### src/rtl/ldpc_3gpp_dec_iter_ctrl.sv
// Iteration scheduler for the LDPC 3GPP decoder check-node datapath: sweeps rows/tiles per
// iteration and decides stop/continue on decfail. Optional macro: LDPC_3GPP_DEC_ITER_EARLY_STOP_EN.
module ldpc_3gpp_dec_iter_ctrl #(
  parameter int pROW_MAX  = 46,
  parameter int pTCNT_MAX = 16,
  parameter int pITER_W   = 8,
  localparam int ROW_W    = $clog2(pROW_MAX),
  localparam int TCNT_W   = $clog2(pTCNT_MAX)
) (
  input  logic               iclk,
  input  logic               ireset,
  input  logic               iclkena,
  input  logic               istart,
  input  logic [pITER_W-1:0] iNiter,
  input  logic [ROW_W-1:0]   irow_num,
  input  logic [TCNT_W-1:0]  itcnt_num,
  input  logic               irdy,
  input  logic               idecfail_val,
  input  logic               idecfail,
  output logic               ocnode_start,
  output logic               ocnode_load,
  output logic               oval,
  output logic [3:0]         ostrb,
  output logic [ROW_W-1:0]   orow,
  output logic [TCNT_W-1:0]  otcnt,
  output logic [pITER_W-1:0] oiter,
  output logic               obusy,
  output logic               odone,
  output logic               odecfail,
  output logic [pITER_W-1:0] oused_iter
);

  typedef enum logic [1:0] {S_IDLE, S_RUN, S_WAIT, S_DONE} state_t;

  state_t               state, state_nxt;
  logic [ROW_W-1:0]     row, row_num_r;
  logic [TCNT_W-1:0]    tcnt, tcnt_num_r;
  logic [pITER_W-1:0]   iter, iter_last;
  logic                 beat, last_tile, last_row, first_tile, stop;

  assign beat       = (state == S_RUN) & irdy & iclkena;
  assign first_tile = (tcnt == '0);
  assign last_tile  = (tcnt == tcnt_num_r);
  assign last_row   = (row == row_num_r);

`ifdef LDPC_3GPP_DEC_ITER_EARLY_STOP_EN
  assign stop = (iter == iter_last) | ~idecfail;
`else
  assign stop = (iter == iter_last);
`endif

  always_comb begin
    state_nxt = state;
    case (state)
      S_IDLE: if (istart) state_nxt = S_RUN;
      S_RUN:  if (beat && last_tile && last_row) state_nxt = S_WAIT;
      S_WAIT: if (idecfail_val) state_nxt = stop ? S_DONE : S_RUN;
      S_DONE: state_nxt = S_IDLE;
      default: state_nxt = S_IDLE;
    endcase
  end

  always_ff @(posedge iclk or posedge ireset) begin
    if (ireset)       state <= S_IDLE;
    else if (iclkena) state <= state_nxt;
  end

  always_ff @(posedge iclk or posedge ireset) begin
    if (ireset) begin
      row          <= '0;
      tcnt         <= '0;
      iter         <= '0;
      row_num_r    <= '0;
      tcnt_num_r   <= '0;
      iter_last    <= '0;
      ocnode_start <= 1'b0;
      ocnode_load  <= 1'b0;
      odecfail     <= 1'b0;
      oused_iter   <= '0;
    end else if (iclkena) begin
      ocnode_start <= (state == S_IDLE) & istart;
      case (state)
        S_IDLE: if (istart) begin
          row_num_r   <= irow_num;
          tcnt_num_r  <= itcnt_num;
          // a zero iteration limit still runs one iteration
          iter_last   <= (iNiter == '0) ? '0 : iNiter - pITER_W'(1);
          row         <= '0;
          tcnt        <= '0;
          iter        <= '0;
          ocnode_load <= 1'b1;
          odecfail    <= 1'b0;
          oused_iter  <= '0;
        end
        S_RUN: if (irdy) begin
          if (last_tile) begin
            tcnt <= '0;
            row  <= last_row ? '0 : row + ROW_W'(1);
          end else begin
            tcnt <= tcnt + TCNT_W'(1);
          end
        end
        S_WAIT: if (idecfail_val) begin
          ocnode_load <= 1'b0;
          if (stop) begin
            odecfail   <= idecfail;
            oused_iter <= iter + pITER_W'(1);
          end else begin
            iter <= iter + pITER_W'(1);
          end
        end
        default: ;
      endcase
    end
  end

  assign oval  = beat;
  assign ostrb = beat ? {first_tile & (row == '0), first_tile, last_tile, last_tile & last_row}
                      : 4'b0000;
  assign orow  = row;
  assign otcnt = tcnt;
  assign oiter = iter;
  assign obusy = (state != S_IDLE);
  assign odone = (state == S_DONE);

endmodule

### config.mk
export PLATFORM = ihp-sg13g2
export DESIGN_NAME = ldpc_3gpp_dec_iter_ctrl
export DESIGN_NICKNAME = d
export VERILOG_FILES = /design/src/rtl/ldpc_3gpp_dec_iter_ctrl.sv
export SDC_FILE = /design/constraint.sdc
export NUM_CORES = 1
export LEC_CHECK = 0
export ABC_AREA = 1
export BUFFER_PORTS_ARGS = -buffer_cell sg13g2_buf_2
export CAP_MARGIN = 40
export CORE_MARGIN = 20
export CORE_UTILIZATION = 40
export CTS_BUF_LIST = sg13g2_buf_8
export CTS_CLUSTER_DIAMETER = 60
export DETAILED_ROUTE_END_ITERATION = 10
export GPL_TIMING_DRIVEN = 0
export PLACE_DENSITY_LB_ADDON = 0.25
export REMOVE_ABC_BUFFERS = 1
export SLEW_MARGIN = 30
export SYNTH_ARGS = -nofsm -noshare
export SYNTH_HDL_FRONTEND = slang
export SYNTH_SLANG_ARGS = --single-unit
### constraint.sdc
create_clock -name iclk -period 1.95 [get_ports iclk]
set_clock_uncertainty 0.1 [all_clocks]
set_input_delay 0.0975 -clock iclk [delete_from_list [all_inputs] [get_ports iclk]]
set_output_delay 0.0975 -clock iclk [all_outputs]
set_load 0.02 [all_outputs]
==> results of run 1 <==
==> final cells by class <==
type                       count  area, um^2  share of cell area, %
sequential                    49        2400                   42.3
inverter                      31         185                   3.26
clock inverter                 7        38.1                  0.671
multi-input combinational    223        2160                   38.0
clock buffer                   9         212                   3.74
timing repair buffer          78         684                   12.1
==> power breakdown <==
part	switching, W	internal, W
logic	0.000496	0.000383
clock network	0.000251	0.000350
registers	0.000162	0.00177
total	0.000909	0.00250
==> synth_stat cells (all sizes together) <==
master and n:
nand2 87, dfrbpq 49, inv 31, nor2 23, xnor2 22, nand3 20, nor3 13, o21ai 13
mux2 10, a21oi 9, nand2b 6, nor2b 6, xor2 5, buf 3, nor4 3, a21o 2
and2 1, and3 1, nand4 1, or2 1
==> layer usage <==
layer / GRT usage, % / wire length, um / share of wire (%) / up-vias
Metal5: 0 / 0 / 0 / -
Metal4: 0 / 57 / 0.64 / 0
Metal3: 9.64 / 4240 / 48 / 15
Metal2: 13.8 / 4570 / 52 / 949
Metal1: - / - / - / 1201
==> kinds of logic (layout without fill, tap and decap cells) <==
kind of cell,Yosys count,count (layout)
compound gates,24,24
xor+xnor,27,27
buf+inv,34,125
flops,49,49
mux,10,10
simple gates,162,162
==> cell usage in the layout, fill, tap and decap left out, drive strengths merged <==
cell type / n
a21o: 2
a21oi: 9
and2: 1
and3: 1
buf: 86
dfrbpq: 49
dlygate4sd3: 1
inv: 38
mux2: 10
nand2: 87
nand2b: 6
nand3: 20
nand4: 1
nor2: 23
nor2b: 6
nor3: 13
nor4: 3
o21ai: 13
or2: 1
xnor2: 22
xor2: 5
==> stage by stage <==
step	power, W	cells	area [um^2]	setup WS (ps)
floorplan	0.00255	303	4740	486
global placement	0.00280	363	5290	254
detailed placement	0.00284	380	5410	242
CTS	0.00345	396	5660	235
global route	0.00361	397	5680	102
finish	0.00341	397	5680	257
==> worst register-to-register path, stage delays in order (launching register included) <==
cell and delay [ps]:
sg13g2_dfrbpq_1 250, sg13g2_nor2_2 90, sg13g2_inv_1 60, sg13g2_nor2_2 40, sg13g2_buf_1 230, sg13g2_buf_1 220, sg13g2_buf_1 160, sg13g2_buf_1 180
sg13g2_nand2_1 100, sg13g2_nand2b_1 100, sg13g2_nand3_1 40
==> final timing paths <==
| kind | end | slack [ps] |
|---|---|---|
| worst max-delay path | iter_last[6] | 260 |
| worst min-delay path | tcnt_num_r[1] | 10 |
| worst max register to register | iter_last[6] | 260 |
| worst min register to register | oused_iter[3] | 190 |
| max in group asynchronous | oiter[2] | 1210 |
| min in group asynchronous | iter_last[7] | 230 |
==> flip-flops by register name, indices dropped and copies added (netlist names) <==
signal / count
iter_last: 8
ocnode_load: 1
ocnode_start: 1
odecfail: 1
oiter: 8
orow: 6
otcnt: 4
oused_iter: 8
row_num_r: 6
state: 2
tcnt_num_r: 4
==> flow_summary.toml, run 1 <==
[status]
run_status = "completed"

[hold_path]
worst_hold_path_type = "in -> reg"
timing.hold.worst.start = "itcnt_num[1]"
worst_hold_path.num_cells = 2

[synthesis]
proportion_of_netlist_area_held_by_the_largest_area_contributor_pct = 50.2
post_synth_main_area_contributors = "sg13g2_dfrbpq_1 50%, sg13g2_nand2_1 13%, sg13g2_xnor2_1 6.7%"
post_synth_num_cell_types = 30
ys_seq_elements = 49
synth-compound-area-share_pct = 4.82
post_synth_inst_count = 306
synth_sequential_area_ratio_pct = 50.2
synth_comb_area_leader = "simple AND/OR/NAND/NOR gates"
synthXorXnorAreaFrac_pct = 8.20
syn-cell-area_um2 = 4780
syn_area_per_cell_um2 = 15.6
proportion_of_synthesized_area_in_mux_cells_pct = 3.80
ys.warnings.count = 1
synth_top_area_cell = "sg13g2_dfrbpq_1"
synth_simple_gate_area_share_pct = 28.3

[setup_path]
critPathSlowestCell = "sg13g2_dfrbpq_1"
worstSetupStartpoint = "state[1]"
crit_fanout = 8
regToRegStartpoint = "state[1]"
crit_chain = "nor2_2 -> inv_1 -> nor2_2 -> buf_1 -> buf_1 -> buf_1 -> buf_1 -> nand2_1 -> nand2b_1 -> nand3_1"
worst-setup-path-type = "reg -> reg"
crit_required_ps = 1900
worst_path_dominant_cell_family = "buffers and inverters"
cp_num_buf_inv = 5
critPathArrivalTime_ps = 1650
setup.worst_path.start_class = "flip-flop"
critical-path-max-stage-delay_ps = 250
worstSetupPathDepth = 10
endpoint_kind = "flip-flop"
worst-r2r-cell-count = 10
crit_path_frequent_cell = "sg13g2_buf_1"

[final_layout]
fill_cells = 723
num_antenna_cells = 0
design.final.nets = 417
share_of_final_layout_standard_cells_stronger_than_drive_strength_1_pct = 22.9
area_growth_syn_to_layout_pct = 18.7
core_occupancy_in_the_finished_layout_pct = 49.2

[place]
buffer_ports.inserted = 60
dp_hpwl_um = 7200
globalplace.congestion = 0.527

[routing]
drtAntennaViolNets = 0
routedWlPerCell_um = 22.3
detail_route.drc_violations = 0
drt_wl_total_um = 8860
drt_pre_antenna_iters = 4
detail_route.iter0.violations = 51
drt-vias-per-instance = 5.45
via_count = 2165

[grt]
groute.usage.overall_pct = 5.73
grt_first_pass_wirelength_um = 14200
grt.overflow.total = 0
grt_antenna_before_repair = 0
grt_max_degree = 9
grt_pass1_vias = 2383

[clock_tree]
clock_tree.buffer_depth = 2
cts_hold_buf = 0
post-cts-setup-buffers = 0
post_cts_resized = 0
clk_root_buffer_cell = "sg13g2_buf_8"
tritoncts.num_buffers = 9
tritoncts = "built"
worst_skew_pair.late_latency_ps = 170
worst_setup_hold_path_clk_slew_ps = 30
numClockSinks = 49
cts_max_level = 3

[timing]
final.period_utilization_pct = 86.8
grt_setup_unrepaired = "no"
report.final.setup_viol = 0
achievable-frequency_ghz = 0.591
timing.final.hold_violations = 0
report.final.slew_viol_count = 0
setup_total_negative_slack_ps = 0
transition_time_at_the_pin_with_the_least_slew_margin_ps = 276
hold_slack_ps = 11.4
slew_headroom_pct = 89.0
finalCriticalPeriod_ps = 1690
number_of_max_fanout_violations_in_the_final_report = 0

[floorplanning]
start_util_pct = 41.5
floorplan.rows = 28
design.core.area_um2 = 11500
die_height_um = 149
die_area_um2 = 22300
die_width_um = 149
tapCellCount = 0
top_level_ports = 61

[pwr]
p_leak_nw = 385
irDropWorstVdd_mv = 39.4
cellPowerDensity_nw_per_um2 = 601

[flow_run]
maxCapViolCount = 0
No activity file was read; power rests on OpenSTA's default activity.
==> inputs of run 2 (changes only) <==
Settings changed: CTS_BUF_LIST sg13g2_buf_8 to default.
==> run 2 against run 1 <==
  * Maximum frequency hardly changed
  * First-iteration DRC count is 61% higher
  * Via count rose by 2.4%
  * Cell count increased by 3.3%
  * Count of clock-buffer cells in the layout stayed put
  * Global-route usage barely moved
  * Register-to-register slack hardly changed
  * Final area is 2.3% higher
  * Utilization rose by 1.1 points
  * Flip-flop and latch count stayed put
  * Worst setup slack worse by 0.75 ps
  * Power fell by 5.6%
  * Critical path type unchanged
==> flow_summary.toml, run 2 (synthesis gave the netlist of run 1 again) <==
[status]
run_status = "completed"

[floorplanning]
tapCellCount = 0
die_width_um = 149
design.core.area_um2 = 11500
top_level_ports = 61
start_util_pct = 41.5
die_height_um = 149
floorplan.rows = 28
die_area_um2 = 22300

[clock_tree]
clock_tree.buffer_depth = 2
numClockSinks = 49
worst_setup_hold_path_clk_slew_ps = 50
post-cts-setup-buffers = 0
cts_max_level = 3
clk_root_buffer_cell = "sg13g2_buf_4"
cts_hold_buf = 14
worst_skew_pair.late_latency_ps = 230
tritoncts.num_buffers = 9
tritoncts = "built"
post_cts_resized = 0

[routing]
wl_metal4_um = 121
drt_wl_total_um = 8910
drt-vias-per-instance = 5.41
wl_metal2_um = 4520
wl_metal3_um = 4270
routedWlPerCell_um = 21.7
drt_pre_antenna_iters = 4
detail_route.drc_violations = 0
via_count = 2217
detail_route.iter0.violations = 82
drtAntennaViolNets = 0

[grt]
groute.usage.overall_pct = 5.72
grt_first_pass_wirelength_um = 14300
grt_antenna_before_repair = 0
grt.overflow.total = 0
grt_pass1_vias = 2429
grt_max_degree = 9

[pwr]
power.share.combinational_pct = 27.8
p_leak_nw = 380
internal_power_w = 0.00234
pwr-share-seq_pct = 59.7
clkPwrFrac_pct = 12.5
switchingPower_w = 0.000880
power.switching_fraction_pct = 27.3
cellPowerDensity_nw_per_um2 = 555
irDropWorstVdd_mv = 29.2

[place]
dp_hpwl_um = 7200
placed_area_um2 = 5410
place_inst = 380
globalplace.congestion = 0.527
buffer_ports.inserted = 60

[setup_path]
cp_num_buf_inv = 5
crit_chain = "nor2_2 -> inv_1 -> nor2_2 -> buf_1 -> buf_1 -> buf_1 -> buf_1 -> nand2_1 -> nand2b_1 -> nand3_1"
crit_fanout = 8
crit_required_ps = 1960
critPathSlowestCell = "sg13g2_dfrbpq_1"
worst-setup-path-type = "reg -> reg"
critPathArrivalTime_ps = 1710
crit_path_frequent_cell = "sg13g2_buf_1"
ff2ff_setup_slack_ps = 260
setup.worst_path.start_class = "flip-flop"
endpoint_kind = "flip-flop"
worst_path_dominant_cell_family = "buffers and inverters"
critical-path-max-stage-delay_ps = 260

[final_layout]
design.final.nets = 430
final_cell_count_no_fill = 410
layout.cells.most_common = "sg13g2_nand2_1"
share_of_final_layout_standard_cells_stronger_than_drive_strength_1_pct = 22.2
layout.cells.most_common_list = "83 x sg13g2_nand2_1, 60 x sg13g2_buf_2, 49 x sg13g2_dfrbpq_1"
fill_cells = 707
area_growth_syn_to_layout_pct = 21.4
final_design_area_no_fill_um2 = 5810
num_antenna_cells = 0

[hold_path]
worst_hold_path_type = "in -> reg"

[timing]
report.final.slew_viol_count = 0
transition_time_at_the_pin_with_the_least_slew_margin_ps = 273
timing.final.hold_violations = 0
grt_setup_unrepaired = "no"
finalCriticalPeriod_ps = 1690
report.final.setup_viol = 0
slew_headroom_pct = 89.1
setup_total_negative_slack_ps = 0
final.period_utilization_pct = 86.9
number_of_max_fanout_violations_in_the_final_report = 0
achievable-frequency_ghz = 0.590

[flow_run]
maxCapViolCount = 0
## run 2: cell count changes in the layout (fill, tap and decap cells not counted), sizes merged
cell	change
dlygate4sd3	+13
## run 2: final cells by class
| class | count | area [um^2] | share of cell area (%) |
|---|---|---|---|
| clock inverters | 7 | 38.1 | 0.656 |
| clock buffers | 9 | 131 | 2.25 |
| inverters | 31 | 185 | 3.19 |
| flip-flops and latches | 49 | 2400 | 41.3 |
| repair buffers | 91 | 896 | 15.4 |
| multi-input cells | 223 | 2160 | 37.1 |
## run 2: per-layer routing
layer   track usage [%]  share of wire (%)
Metal2             13.6                 51
Metal4            0.126                1.4
Metal5                0                  0
Metal3             9.60                 48
## run 2: tightest hold or removal path, stage by stage
cell and delay, ps:
sg13g2_buf_2 60, sg13g2_xnor2_1 70, sg13g2_nand3_1 50, sg13g2_o21ai_1 40
## run 2: worst paths after layout
path,startpoint,end,cells after the start
worst max-delay path,state[1],iter_last[6],10
worst min-delay path,iNiter[4],iter_last[4],4
worst max register to register,state[1],iter_last[6],10
worst min register to register,oused_iter[3],oused_iter[3],2
max in group asynchronous,ireset,oiter[2],4
min in group asynchronous,ireset,iter_last[7],3
## run 2: power groups by stage
stage | Clock, W | Sequential [W] | Combinational [W]
finish | 0.000402 | 0.00192 | 0.000896
global route | 0.000451 | 0.00196 | 0.00101
CTS | 0.000419 | 0.00193 | 0.000913
detailed placement | 0 | 0.00195 | 0.000891
global placement | 0 | 0.00195 | 0.000851
floorplan | 0 | 0.00196 | 0.000586
## run 2: stage by stage
step / power (W) / setup WS (ps) / hold WS [ps] / utilization [%]
after detailed placement: 0.00284 / 242 / 185 / 46.9
after floorplan: 0.00255 / 486 / 123 / -
after global routing: 0.00342 / 94.0 / 18.7 / 50.3
after global placement: 0.00280 / 254 / 181 / 45.8
final: 0.00322 / 256 / 23.4 / 50.3
after CTS: 0.00326 / 231 / 13.1 / 50.3
